$ cat config.mk
export PLATFORM = asap7
export DESIGN_NAME = ncc_grid_sequencer
export DESIGN_NICKNAME = d
export VERILOG_FILES = /design/src/rtl/ncc_grid_sequencer.sv
export SDC_FILE = /design/constraint.sdc
export NUM_CORES = 1
export LEC_CHECK = 0
export BUFFER_PORTS_ARGS = -buffer_cell BUFx2_ASAP7_75t_R
export CAP_MARGIN = 10
export CORE_AREA = 1 1 9.5 9.7
export CORNER = WC
export CTS_BUF_LIST = BUFx4_ASAP7_75t_R BUFx8_ASAP7_75t_R
export CTS_CLUSTER_SIZE = 25
export DETAILED_ROUTE_END_ITERATION = 10
export DIE_AREA = 0 0 10.5 10.7
export PLACE_DENSITY = 0.93
export SLEW_MARGIN = 15
export SYNTH_ARGS = -nofsm -noshare
export SYNTH_HDL_FRONTEND = slang
export SYNTH_SLANG_ARGS = --single-unit
$ cat constraint.sdc
# times in ps, capacitances in fF
create_clock -name i_clk -period 620 [get_ports i_clk]
set_clock_uncertainty 15 [all_clocks]
set_input_delay 0 -clock i_clk [delete_from_list [all_inputs] [get_ports i_clk]]
set_output_delay 0 -clock i_clk [all_outputs]
set_load 1 [all_outputs]
$ cat src/rtl/ncc_grid_sequencer.sv
// ncc_grid_sequencer
// Sequences one job on the 16x16 log-domain NCC grid: loads the descriptor word by word
// (row / 4-PE column group), streams WIN_LEN window pixels, flushes the systolic pipeline
// for GRID-1 cycles and tags every completed correlation result with its window position.
//
// state   | meaning
// --------+------------------------------------------------------------
// S_IDLE  | waiting for i_start
// S_DESC  | accepting descriptor words, row/column-group counters live
// S_WIN   | accepting window pixels, one load_win/load_acc per pixel
// S_DRAIN | flushing the pipeline, load_acc held high for GRID-1 cycles
// S_DONE  | one-cycle done pulse, back to idle

module ncc_grid_sequencer #(
    parameter int GRID    = 16,
    parameter int WIN_LEN = 640,
    localparam int ROW_W  = $clog2(GRID),
    localparam int IDX_W  = $clog2(WIN_LEN),
    localparam int ACC_W  = $clog2(WIN_LEN + GRID + 1)
) (
    input  logic             i_clk,
    input  logic             i_rst,
    input  logic             i_start,
    input  logic             i_desc_valid,
    output logic             o_desc_ready,
    output logic [ROW_W-1:0] o_desc_row,
    output logic [1:0]       o_desc_col_group,
    output logic             o_desc_load,
    input  logic             i_win_valid,
    output logic             o_win_ready,
    output logic             o_load_win,
    output logic             o_load_acc,
    output logic             o_res_valid,
    output logic [IDX_W-1:0] o_res_index,
    output logic             o_busy,
    output logic             o_done
);

    typedef enum logic [2:0] {
        S_IDLE,
        S_DESC,
        S_WIN,
        S_DRAIN,
        S_DONE
    } state_t;

    state_t             r_state;
    logic [ROW_W-1:0]   r_row;
    logic [1:0]         r_grp;
    logic [IDX_W-1:0]   r_win_left;
    logic [ROW_W-1:0]   r_drain_left;
    logic               r_desc_ready;
    logic               r_win_ready;
    logic               r_drain_acc;
    logic               r_busy;
    logic               r_done;
    logic [ACC_W-1:0]   r_acc_cnt;
    logic               r_res_valid;
    logic [IDX_W-1:0]   r_res_index;

    logic               w_desc_load;
    logic               w_win_load;
    logic               w_load_acc;
    logic [ACC_W-1:0]   w_acc_next;

    assign w_desc_load = i_desc_valid & r_desc_ready;
    assign w_win_load  = i_win_valid & r_win_ready;
    assign w_load_acc  = w_win_load | r_drain_acc;
    assign w_acc_next  = r_acc_cnt + 1'b1;

    // Job sequencing: state, descriptor addressing, pixel and drain down-counters.
    always_ff @(posedge i_clk) begin
        if (i_rst) begin
            r_state      <= S_IDLE;
            r_row        <= '0;
            r_grp        <= '0;
            r_win_left   <= '0;
            r_drain_left <= '0;
            r_desc_ready <= 1'b0;
            r_win_ready  <= 1'b0;
            r_drain_acc  <= 1'b0;
            r_busy       <= 1'b0;
            r_done       <= 1'b0;
        end else begin
            case (r_state)
                S_IDLE: begin
                    if (i_start) begin
                        r_state      <= S_DESC;
                        r_row        <= '0;
                        r_grp        <= '0;
                        r_desc_ready <= 1'b1;
                        r_busy       <= 1'b1;
                    end
                end
                S_DESC: begin
                    if (w_desc_load) begin
                        r_grp <= r_grp + 1'b1;
                        if (r_grp == 2'd3) begin
                            r_row <= r_row + 1'b1;
                            if (r_row == ROW_W'(GRID - 1)) begin
                                r_state      <= S_WIN;
                                r_row        <= '0;
                                r_grp        <= '0;
                                r_desc_ready <= 1'b0;
                                r_win_ready  <= 1'b1;
                                r_win_left   <= IDX_W'(WIN_LEN - 1);
                            end
                        end
                    end
                end
                S_WIN: begin
                    if (w_win_load) begin
                        if (r_win_left == '0) begin
                            r_state      <= S_DRAIN;
                            r_win_ready  <= 1'b0;
                            r_drain_acc  <= 1'b1;
                            r_drain_left <= ROW_W'(GRID - 2);
                        end else begin
                            r_win_left <= r_win_left - 1'b1;
                        end
                    end
                end
                S_DRAIN: begin
                    if (r_drain_left == '0) begin
                        r_state     <= S_DONE;
                        r_drain_acc <= 1'b0;
                        r_done      <= 1'b1;
                    end else begin
                        r_drain_left <= r_drain_left - 1'b1;
                    end
                end
                S_DONE: begin
                    r_state <= S_IDLE;
                    r_done  <= 1'b0;
                    r_busy  <= 1'b0;
                end
                default: begin
                    r_state      <= S_IDLE;
                    r_desc_ready <= 1'b0;
                    r_win_ready  <= 1'b0;
                    r_drain_acc  <= 1'b0;
                    r_busy       <= 1'b0;
                    r_done       <= 1'b0;
                end
            endcase
        end
    end

    // Result tagging: the pipeline is GRID deep, so accumulator pulse N (1-based) completes
    // window position N-GRID.
    always_ff @(posedge i_clk) begin
        if (i_rst) begin
            r_acc_cnt   <= '0;
            r_res_valid <= 1'b0;
            r_res_index <= '0;
        end else begin
            r_res_valid <= 1'b0;
            if (r_state == S_IDLE && i_start) begin
                r_acc_cnt <= '0;
            end else if (w_load_acc) begin
                r_acc_cnt <= w_acc_next;
                if (w_acc_next >= ACC_W'(GRID)) begin
                    r_res_valid <= 1'b1;
                    r_res_index <= IDX_W'(w_acc_next - ACC_W'(GRID));
                end
            end
        end
    end

    assign o_desc_ready     = r_desc_ready;
    assign o_desc_row       = r_row;
    assign o_desc_col_group = r_grp;
    assign o_desc_load      = w_desc_load;
    assign o_win_ready      = r_win_ready;
    assign o_load_win       = w_win_load;
    assign o_load_acc       = w_load_acc;
    assign o_res_valid      = r_res_valid;
    assign o_res_index      = r_res_index;
    assign o_busy           = r_busy;
    assign o_done           = r_done;

endmodule
==> impl_results.md, run 1 <==
- DIE HEIGHT: 10.7 um
- Io pins: 29
- HP Class: in2reg
- CP endpoint kind: flop
- Status: complete, no violations
- Switching share of power: 39.0%
- Internal: 0.000159 W
- Vias in the first global route: 2795
- Iter 0 DRT Violations: 67
- RSZ-0062 raised after global routing: false
- Worst IR Drop VDD: 1.79 mV
- Mapped Cells: 348
- Grt M2 use: 18.6%
- Via density per instance: 7.31
- Min cycle time layout: 509 ps
- Clock net sink count: 49
- Slowest CP cell: DFFHQNx1
- Synthesis warning total: 1
- DRC Markers: 0
- Detail Placement HPWL: 525 um
- Psw: 0.000102 W
- Die Area: 112 um2
- Flop pwr share: 42.0%
- GRT M4 Usage: 2.20%
- M3 Usage GRT: 16.3%
- Area grow syn2layout: 4.96%
- Reg2reg start: r_state[1]
- Worst-path fanout max: 12
- Largest delay share family, worst path: compound AO/OA/AOI/OAI gates
- Clock Latency Late Sink: 85 ps
- CP Launch Type: flop
- H-Tree Depth: 2
- Setup TNS: 0 ps
- Hold path start: i_win_valid
- Critical path, cell by cell: INVx1 -> AND3x1 -> AOI22x1 -> OA211x2 -> AO32x1
- CP startpoint: r_state[1]
- Clock power share: 14.2%
- Routed Antenna Nets: 0
- WS Path Type: reg2reg
- Arrival time at the worst endpoint: 580 ps
- Share of cells above drive strength 1: 32.1%
- Comb power frac: 43.8%
- Total number of vias: 3072
- CP bufs+invs: 1
- PnR Total Power: 0.000262 W
- Clock Tree Buf Depth: 2
- CORE AREA: 70.5 um2
- Max Clk Rate: 1.97 GHz
- Final Slew Violations: 0
- Diode count: 0
- Busiest grt layer: M2
- Leakage: 590 nW
- Maxcap violations: 0
- Total gr overflow: 0
- Wire per inst: 1.74 um
- Unique masters post-synth: 37
- Period Utilization, post-route: 82.0%
- #FFs+latches synth: 49
- Clock Pin Slew Worst Setup and Hold Paths: 42 ps
- WL final: 730 um
- CP peak stage delay: 131 ps
- Worst relative slew slack: 54.4%
- Post-synthesis instance area: 42.7 um2
- Hold Fails Final Rpt: 0
- Clock buffer count from CTS: 5
- First-pass GRT wire length: 1230 um
- TritonRoute pass-1 iters: 4
- Initial core utilization: 60.5%
- Num rows: 31
- CTS tree: done
- Nets: 363
- WP data required: 691 ps
- CTS root buf: BUFx4
- Count of final setup violators: 0
- Avg Cell Area, Syn: 0.123 um2
- Worst hold slack: 2.87 ps
- Die width: 10.5 um
- DP Worst Slack: 123 ps
- Least-Margin Pin Slew: 146 ps
- IO buf count: 28
- Post-synthesis sequential area ratio: 33.5%
- Syn Nets: 353
- Placer Congestion: 0.593
- Largest net degree at the start of global routing: 31
- Total GRT Usage: 8.18%
- Setup WS post-layout: 111 ps
- # resized after CTS: 0
- PwrDens: 5860 nW/um2
cell type report:
| class | instances | area (um2) |
|---|---|---|
| multi-input combinational | 224 | 23.5 |
| timing repair buffer | 36 | 2.62 |
| clock buffer | 5 | 0.510 |
| sequential | 49 | 14.3 |
| clock inverter | 2 | 0.190 |
| inverter | 42 | 1.88 |
| tap | 62 | 1.81 |
| fill | 361 | 25.7 |
through the flow:
step	utilization, %	std cells	area, um2
3_5_place_dp	61.8	406	43.6
4_1_cts	63.5	420	44.8
2_1_floorplan	-	348	42.7
5_1_grt	63.5	420	44.8
3_3_place_gp	61.8	406	43.6
6_report	63.5	420	44.8
worst min-delay path, cell delays in order:
cell     delay [ps]
BUFx2            25
AND5x1           59
OAI22x1          15
AND2x2           28
power groups by stage:
stage | clock [W] | sequential [W] | combinational, W
after detailed placement | 0 | 0.000113 | 0.000112
after global routing | 0.0000394 | 0.000112 | 0.000119
final | 0.0000372 | 0.000110 | 0.000115
after floorplan | 0 | 0.000108 | 0.000114
after CTS | 0.0000375 | 0.000110 | 0.000114
after global placement | 0 | 0.000113 | 0.000111
repair_timing:
action,CTS,global route
setup buffers,0,0
hold buffers,7,0
hold endpoints to repair,14,0
layer usage:
metal | wire length, um | share of wire (%)
M2 | 270 | 37
M3 | 348 | 48
M4 | 84 | 12
M5 | 24 | 3.3
M6 | 0 | 0
M7 | 0 | 0
path summary, 6_finish.rpt:
path | endpoint | slack, ps | cells after the start
setup reg to reg | o_done | 111 | 5
setup / recovery | o_done | 111 | 5
hold / removal | r_win_left[9] | 3 | 4
hold reg to reg | r_win_left[4] | 77 | 1
sequential cells by signal, summed over array words and instances (netlist names), 2 cells and up:
signal            flops
o_desc_col_group      2
o_desc_row            4
o_res_index          10
r_acc_cnt            10
r_drain_left          4
r_state               3
r_win_left           10
Yosys cell counts (all sizes together):
cell type | number | area [um2]
AOI211 | 4 | 0.700
NAND3 | 2 | 0.321
AO22 | 4 | 0.554
OR2 | 6 | 0.554
MAJ | 1 | 0.131
AO21 | 17 | 1.49
AOI221 | 1 | 0.204
OR5 | 4 | 0.467
NOR2 | 16 | 1.46
OR3 | 19 | 1.68
OAI21 | 7 | 0.816
AOI22 | 2 | 0.292
BUF | 33 | 3.02
XOR2 | 3 | 0.481
OR4 | 12 | 1.22
AND3 | 22 | 1.92
OAI22 | 2 | 0.292
AO222 | 1 | 0.175
XNOR2 | 6 | 0.962
AND5 | 9 | 1.05
AOI21 | 8 | 0.933
AND4 | 7 | 0.714
DFFHQN | 49 | 14.3
INV | 42 | 1.88
OA21 | 10 | 1.02
AO32 | 2 | 0.233
OA211 | 20 | 2.33
NAND2 | 22 | 1.98
AND2 | 17 | 1.49
cells by family (layout without fill, tap and decap cells):
kind of cell / count (synthesis) / in the layout / share of synthesized area [%]
AO/OA/AOI/OAI: 78 / 78 / 21.2
XOR/XNOR: 9 / 9 / 3.38
adder cells (fa/ha/maj): 1 / 1 / 0.308
buffers and inverters: 75 / 85 / 11.5
flip-flops: 49 / 49 / 33.5
AND/OR/NAND/NOR: 136 / 136 / 30.1
cells in the final DEF, fill, tap and decap left out, types with 5 or more instances in the layout:
cell type	instances
DFFHQNx1	49
XNOR2x2	6
AND5x1	9
AND4x1	7
BUFx4	5
OA211x2	20
NAND2x1	21
OR3x1	18
OA21x2	10
AND3x1	22
BUFx2	36
OR4x1	12
OR2x2	5
AND2x2	17
NOR2x1	15
OAI21x1	7
AO21x1	17
AOI21x1	8
INVx1	39
(Power assumes the default switching activity.)
==> run 2: changes to the inputs <==
--- a/config.mk
+++ b/config.mk
@@ -7,13 +7,13 @@
 export LEC_CHECK = 0
 export BUFFER_PORTS_ARGS = -buffer_cell BUFx2_ASAP7_75t_R
 export CAP_MARGIN = 10
-export CORE_AREA = 1 1 9.5 9.7
+export CORE_AREA = 1 1 10 10.2
 export CORNER = WC
 export CTS_BUF_LIST = BUFx4_ASAP7_75t_R BUFx8_ASAP7_75t_R
 export CTS_CLUSTER_SIZE = 25
 export DETAILED_ROUTE_END_ITERATION = 10
-export DIE_AREA = 0 0 10.5 10.7
-export PLACE_DENSITY = 0.93
+export DIE_AREA = 0 0 11 11.2
+export PLACE_DENSITY = 0.88
 export SLEW_MARGIN = 15
 export SYNTH_ARGS = -nofsm -noshare
 export SYNTH_HDL_FRONTEND = slang
==> constraint.sdc (replaced) <==
# times in ps, capacitances in fF
create_clock -name i_clk -period 440 [get_ports i_clk]
set_clock_uncertainty 15 [all_clocks]
set_input_delay 0 -clock i_clk [delete_from_list [all_inputs] [get_ports i_clk]]
set_output_delay 0 -clock i_clk [all_outputs]
set_load 1 [all_outputs]
==> impl_results.md, run 2 (synthesized netlist as in run 1, its figures left out) <==
- Status: complete, no violations
- Clock net sink count: 49
- Maxcap violations: 0
- Iter 0 DRT Violations: 99
- H-Tree Depth: 2
- PwrDens: 8280 nW/um2
- Worst IR Drop VDD: 3.20 mV
- CP Launch Type: flop
- Placed cell count: 442
- CTS tree: done
- CORE AREA: 79.9 um2
- Comb power frac: 47.6%
- Psw: 0.000152 W
- TritonRoute pass-1 iters: 4
- Leakage: 654 nW
- Count of final setup violators: 0
- Flop pwr share: 37.3%
- First-pass GRT wire length: 1290 um
- IO buf count: 28
- Fin cells: 462
- Io pins: 29
- DRC Markers: 0
- Die width: 11 um
- Clock Pin Slew Worst Setup and Hold Paths: 44 ps
- Routed Antenna Nets: 0
- Placer Congestion: 0.579
- Vias in the first global route: 2976
- Initial core utilization: 53.4%
- Commonest non-fill, non-tap cell in the layout: BUFx2
- Share of cells above drive strength 1: 38.6%
- Post-DP Area: 46.1 um2
- Min cycle time layout: 432 ps
- Finished Cell Area: 48.1 um2
- Clock Latency Late Sink: 85 ps
- Clock power share: 15.1%
- WL final: 797 um
- Least-Margin Pin Slew: 167 ps
- Via density per instance: 7.04
- HP Class: in2reg
- Nets: 400
- Final Slew Violations: 0
- Worst-path fanout max: 10
- Clock buffer count from CTS: 5
- Period Utilization, post-route: 98.3%
- Total GRT Usage: 7.86%
- Area grow syn2layout: 12.6%
- Largest net degree at the start of global routing: 26
- Total number of vias: 3253
- WP data required: 510 ps
- Total gr overflow: 0
- Clock Tree Buf Depth: 2
- Most frequent cells in the layout: 68 x BUFx2, 48 x DFFHQNx1, 39 x INVx1, 22 x NAND2x1, 22 x AND3x1
- Internal: 0.000245 W
- CP endpoint kind: flop
- Switching share of power: 38.2%
- Die Area: 123 um2
- DIE HEIGHT: 11.2 um
- Detail Placement HPWL: 596 um
- Worst relative slew slack: 47.9%
- WS Path Type: reg2reg
- Num rows: 33
- Diode count: 0
- CTS root buf: BUFx4
- Hold Fails Final Rpt: 0
- Max Clk Rate: 2.31 GHz
- Wire per inst: 1.73 um
- Arrival time at the worst endpoint: 502 ps
- Layout Utilization: 60.2%
## run 2: final timing paths
check / from / endpoint / slack, ps / depth (start not counted)
worst max-delay path: o_desc_row[3] / r_state[0] / 8 / 6
worst min-delay path: i_start / r_state[2] / 10 / 4
worst max register to register: o_desc_row[3] / r_state[0] / 8 / 6
worst min register to register: r_win_left[4] / r_win_left[4] / 79 / 1
## run 2: metal layers
metal	GRT usage (%)	vias up	wire, um
M2	17.1	1705	267
M5	1.89	0	21
M4	1.92	26	82
M6	0	0	0
M1	-	1306	-
M7	0	-	0
M3	17.0	216	426
## run 2: what timing repair did
action | in CTS | in global routing
gates resized for setup | 0 | 3
endpoints found under the setup margin | 0 | 10
endpoints found under the hold margin | 11 | 1
hold buffers | 6 | 1
setup buffers | 0 | 3
## run 2: area by class of cell
cell class                      instances  area (um2)
Multi-Input combinational cell        226        23.7
Tap cell                               66        1.92
Inverter                               42        1.88
Fill cell                             407        31.8
Clock inverter                          2       0.219
Sequential cell                        49        14.3
Clock buffer                            6       0.685
Timing Repair Buffer                   71        5.34
## run 2: critical path, stage by stage, from the launching register on
cell	delay (ps)
DFFHQNx1	95
OR4x1	63
OR4x1	71
AO22x2	68
BUFx6f	38
OA211x2	48
AO21x1	34
## run 2: per-stage QoR
stage	setup TNS [ps]	setup slack [ps]	total power (W)	hold slack (ps)
after floorplan	-164	-29.6	0.000313	9.61
after global placement	0	18.8	0.000332	56.1
after detailed placement	0	12.7	0.000334	60.0
after CTS	0	5.12	0.000391	0.314
after global routing	-1.63	-1.63	0.000409	9.04
final	0	7.65	0.000398	9.94
## run 2: power groups by stage
stage	combinational, W	clock [W]	sequential, W
6_report	0.000189	0.0000601	0.000148
4_1_cts	0.000182	0.0000601	0.000148
3_3_place_gp	0.000179	0	0.000153
3_5_place_dp	0.000181	0	0.000153
2_1_floorplan	0.000161	0	0.000152
5_1_grt	0.000197	0.0000624	0.000150
==> run 3: changes to the inputs <==
==> config.mk (replaced) <==
export PLATFORM = asap7
export DESIGN_NAME = ncc_grid_sequencer
export DESIGN_NICKNAME = d
export VERILOG_FILES = /design/src/rtl/ncc_grid_sequencer.sv
export SDC_FILE = /design/constraint.sdc
export NUM_CORES = 1
export LEC_CHECK = 0
export ABC_AREA = 1
export BUFFER_PORTS_ARGS = -buffer_cell BUFx2_ASAP7_75t_R
export CAP_MARGIN = 10
export CORE_AREA = 1 1 10.2 10.4
export CORNER = WC
export CTS_BUF_LIST = BUFx4_ASAP7_75t_R BUFx8_ASAP7_75t_R
export CTS_CLUSTER_SIZE = 25
export DETAILED_ROUTE_END_ITERATION = 10
export DIE_AREA = 0 0 11.2 11.4
export PLACE_DENSITY = 0.9
export SLEW_MARGIN = 15
export SYNTH_ARGS = -nofsm -noshare
export SYNTH_HDL_FRONTEND = slang
export SYNTH_SLANG_ARGS = --single-unit
export TNS_END_PERCENT = 1
==> impl_results.md, run 3 <==
- Vias in the first global route: 3080
- Post-synthesis sequential area ratio: 31.2%
- PwrDens: 10700 nW/um2
- Clock net sink count: 49
- Total number of vias: 3192
- Most common cell in the netlist: INVx1
- Post-synthesis instance area: 45.8 um2
- Placed cell count: 497
- CP Launch Type: flop
- Iter 0 DRT Violations: 32
- Min cycle time layout: 442 ps
- Io pins: 29
- Nets: 448
- Num rows: 34
- Failing checks: negative hold slack, negative setup slack
- Placer Congestion: 0.527
- Synth cell count leaders: 57 x INVx1, 49 x DFFHQNx1, 46 x NOR2x1
- Worst-path fanout max: 9
- Arrival time at the worst endpoint: 488 ps
- CTS tree: done
- R2R cell count: 10
- HP Class: in2reg
- DIE HEIGHT: 11.4 um
- CP bufs+invs: 2
- Period Utilization, post-route: 100%
- Unique masters post-synth: 30
- Hold EP: o_busy
- Die Area: 128 um2
- WS Path Type: reg2reg
- Initial core utilization: 54.6%
- Synthesized-area fraction occupied by xor and xnor cells: 3.50%
- CP endpoint kind: flop
- Clock Latency Late Sink: 84 ps
- Main combinational cell family by area after synthesis: simple AND/OR/NAND/NOR gates
- TritonRoute pass-1 iters: 4
- #FFs+latches synth: 49
- IO buf count: 28
- Fraction of registers with async set or reset after synthesis: 0%
- Routed Antenna Nets: 0
- Leakage: 670 nW
- Setup WS post-layout: -1.80 ps
- Clock buffer count from CTS: 5
- Flop2flop setup slack: -2 ps
- Clock Tree Buf Depth: 2
- Maxcap violations: 0
- First-pass GRT wire length: 1330 um
- Largest delay share family, worst path: simple AND/OR/NAND/NOR gates
- Largest net degree at the start of global routing: 17
- CTS root buf: BUFx4
- CORE AREA: 83.8 um2
- Fill count: 439
- Post-synthesis simple-gate area fraction: 31.3%
- Count of final setup violators: 2
- DP Worst Slack: -2.32 ps
- Worst hold slack: -0.827 ps
- Ranking of synthesized cells by area: DFFHQNx1 31%, NOR2x1 8.8%, NAND2x1 7.6%
- Detail Placement HPWL: 615 um
- Worst relative slew slack: 57.7%
- Setup TNS: -2.30 ps
- Max Clk Rate: 2.26 GHz
- Hold path start: i_start
- Worst hold path depth: 5
- Synth area leader: DFFHQNx1
- Clock Pin Slew Worst Setup and Hold Paths: 41 ps
- Most frequent cells in the layout: 68 x BUFx2, 56 x INVx1, 49 x DFFHQNx1, 46 x NOR2x1, 38 x NAND2x1
- Synthesis warning total: 1
- CP peak stage delay: 104 ps
- WP data required: 486 ps
- Syn Nets: 388
- Reg2reg start: r_acc_cnt[0]
- Hold Fails Final Rpt: 1
- RSZ-0062 raised after global routing: true
- Top-area cell type share of the netlist area: 31.2%
- Crit Reg-Reg Endpoint: o_res_index[4]
- Status: finished, violations left
- Area grow syn2layout: 15.3%
- PnR Total Power: 0.000566 W
- H-Tree Depth: 2
- Wire per inst: 1.53 um
- Least-Margin Pin Slew: 135 ps
- Worst IR Drop VDD: 3.63 mV
- Post-synthesis adder-cell area fraction: 0%
- Via density per instance: 6.23
- Total gr overflow: 0
- Die width: 11.2 um
- WL final: 784 um
- Critical path, cell by cell: NOR2x2 -> NAND2x2 -> XOR2x2 -> INVx3 -> OAI21x1 -> NOR2x2 -> AOI21x1 -> BUFx6f -> NOR2x1 -> NOR2x1
- DRC Markers: 0
- Fin cells: 512
- Slowest CP cell: DFFHQNx1
- Compound-gate portion of the synthesized area: 23.8%
- Commonest non-fill, non-tap cell in the layout: BUFx2
- Diode count: 0
- Total GRT Usage: 7.75%
- Most used DFF post-synth: DFFHQNx1
- Share of cells above drive strength 1: 34.2%
- Avg Cell Area, Syn: 0.120 um2
- Mapped Cells: 383
- Final Slew Violations: 0
run 3: cell types whose count changed in the layout (fill, tap and decap cells not counted), moves of 9 or more:
cell | before | now
OAI21x1 | 7 | 26
NAND2x1 | 22 | 38
AOI21x1 | 8 | 24
INVx1 | 39 | 56
OR3x1 | 18 | 6
OA211x2 | 20 | 8
NAND3x1 | 2 | 13
AND5x1 | 9 | 0
OR4x1 | 12 | 1
AND3x1 | 22 | 6
NOR2x1 | 15 | 46
run 3: how the worst max path moves through the flow:
stage | slack [ps] | to | start | cells past startpoint
after floorplan | -32 | o_res_index[1] | r_acc_cnt[0] | 8
after global placement | 1 | o_res_index[5] | r_acc_cnt[0] | 11
after detailed placement | -2 | o_res_index[4] | r_acc_cnt[0] | 11
after CTS | -0.4 | r_drain_left[0] | r_state[1] | 7
after global routing | -16 | o_res_index[4] | r_acc_cnt[0] | 10
final | -2 | o_res_index[4] | r_acc_cnt[0] | 10
run 3: layer usage:
metal | vias to the layer above | routed length [um] | track usage, %
M7 | - | 0 | 0
M6 | 0 | 0 | 0
M5 | 0 | 22 | 2.32
M4 | 26 | 61 | 2.03
M3 | 127 | 407 | 15.9
M2 | 1709 | 292 | 17.3
M1 | 1330 | - | -
run 3: layout make-up:
| type | instances | area, um2 | share of cell area, % |
|---|---|---|---|
| clock buffers | 6 | 0.612 | 1.16 |
| clock inverters | 2 | 0.117 | 0.221 |
| inverters | 61 | 2.80 | 5.30 |
| multi-input cells | 252 | 27.1 | 51.4 |
| flip-flops and latches | 49 | 14.3 | 27.1 |
| well taps | 68 | 1.98 | 3.76 |
| repair buffers | 74 | 5.83 | 11.0 |
run 3: what timing repair did:
| item | CTS | global route |
|---|---|---|
| resized for setup | 4 | 3 |
| setup endpoints to repair | 12 | 22 |
| endpoints found under the hold margin | 13 | 0 |
| hold buffers | 5 | 0 |
| pin swaps | 3 | 2 |
| setup buffers | 2 | 0 |
run 3: worst min-delay path: stages:
cell and delay (ps):
BUFx2 23, BUFx2 29, NAND2x1 15, OR3x1 36, AOI21x1 18
run 3: cell families after synthesis:
logic type                count (synthesis)
DFF                                      49
xor gates and xnor gates                 10
and+or+nand+nor                         144
buffers and inverters                    82
AOI/OAI and AO/OA                        98
run 3: power by group:
part           internal [W]  leakage (nW)  switching, W
Sequential         0.000147           128     0.0000162
Clock             0.0000203          11.3     0.0000326
Combinational      0.000154           531      0.000195
Total              0.000321           670      0.000244
run 3: stage by stage:
step,util (%),instance area [um2]
6_report,63.0,52.8
5_1_grt,63.0,52.8
4_1_cts,62.8,52.6
3_5_place_dp,61.2,51.2
3_3_place_gp,61.2,51.2
2_1_floorplan,-,45.9
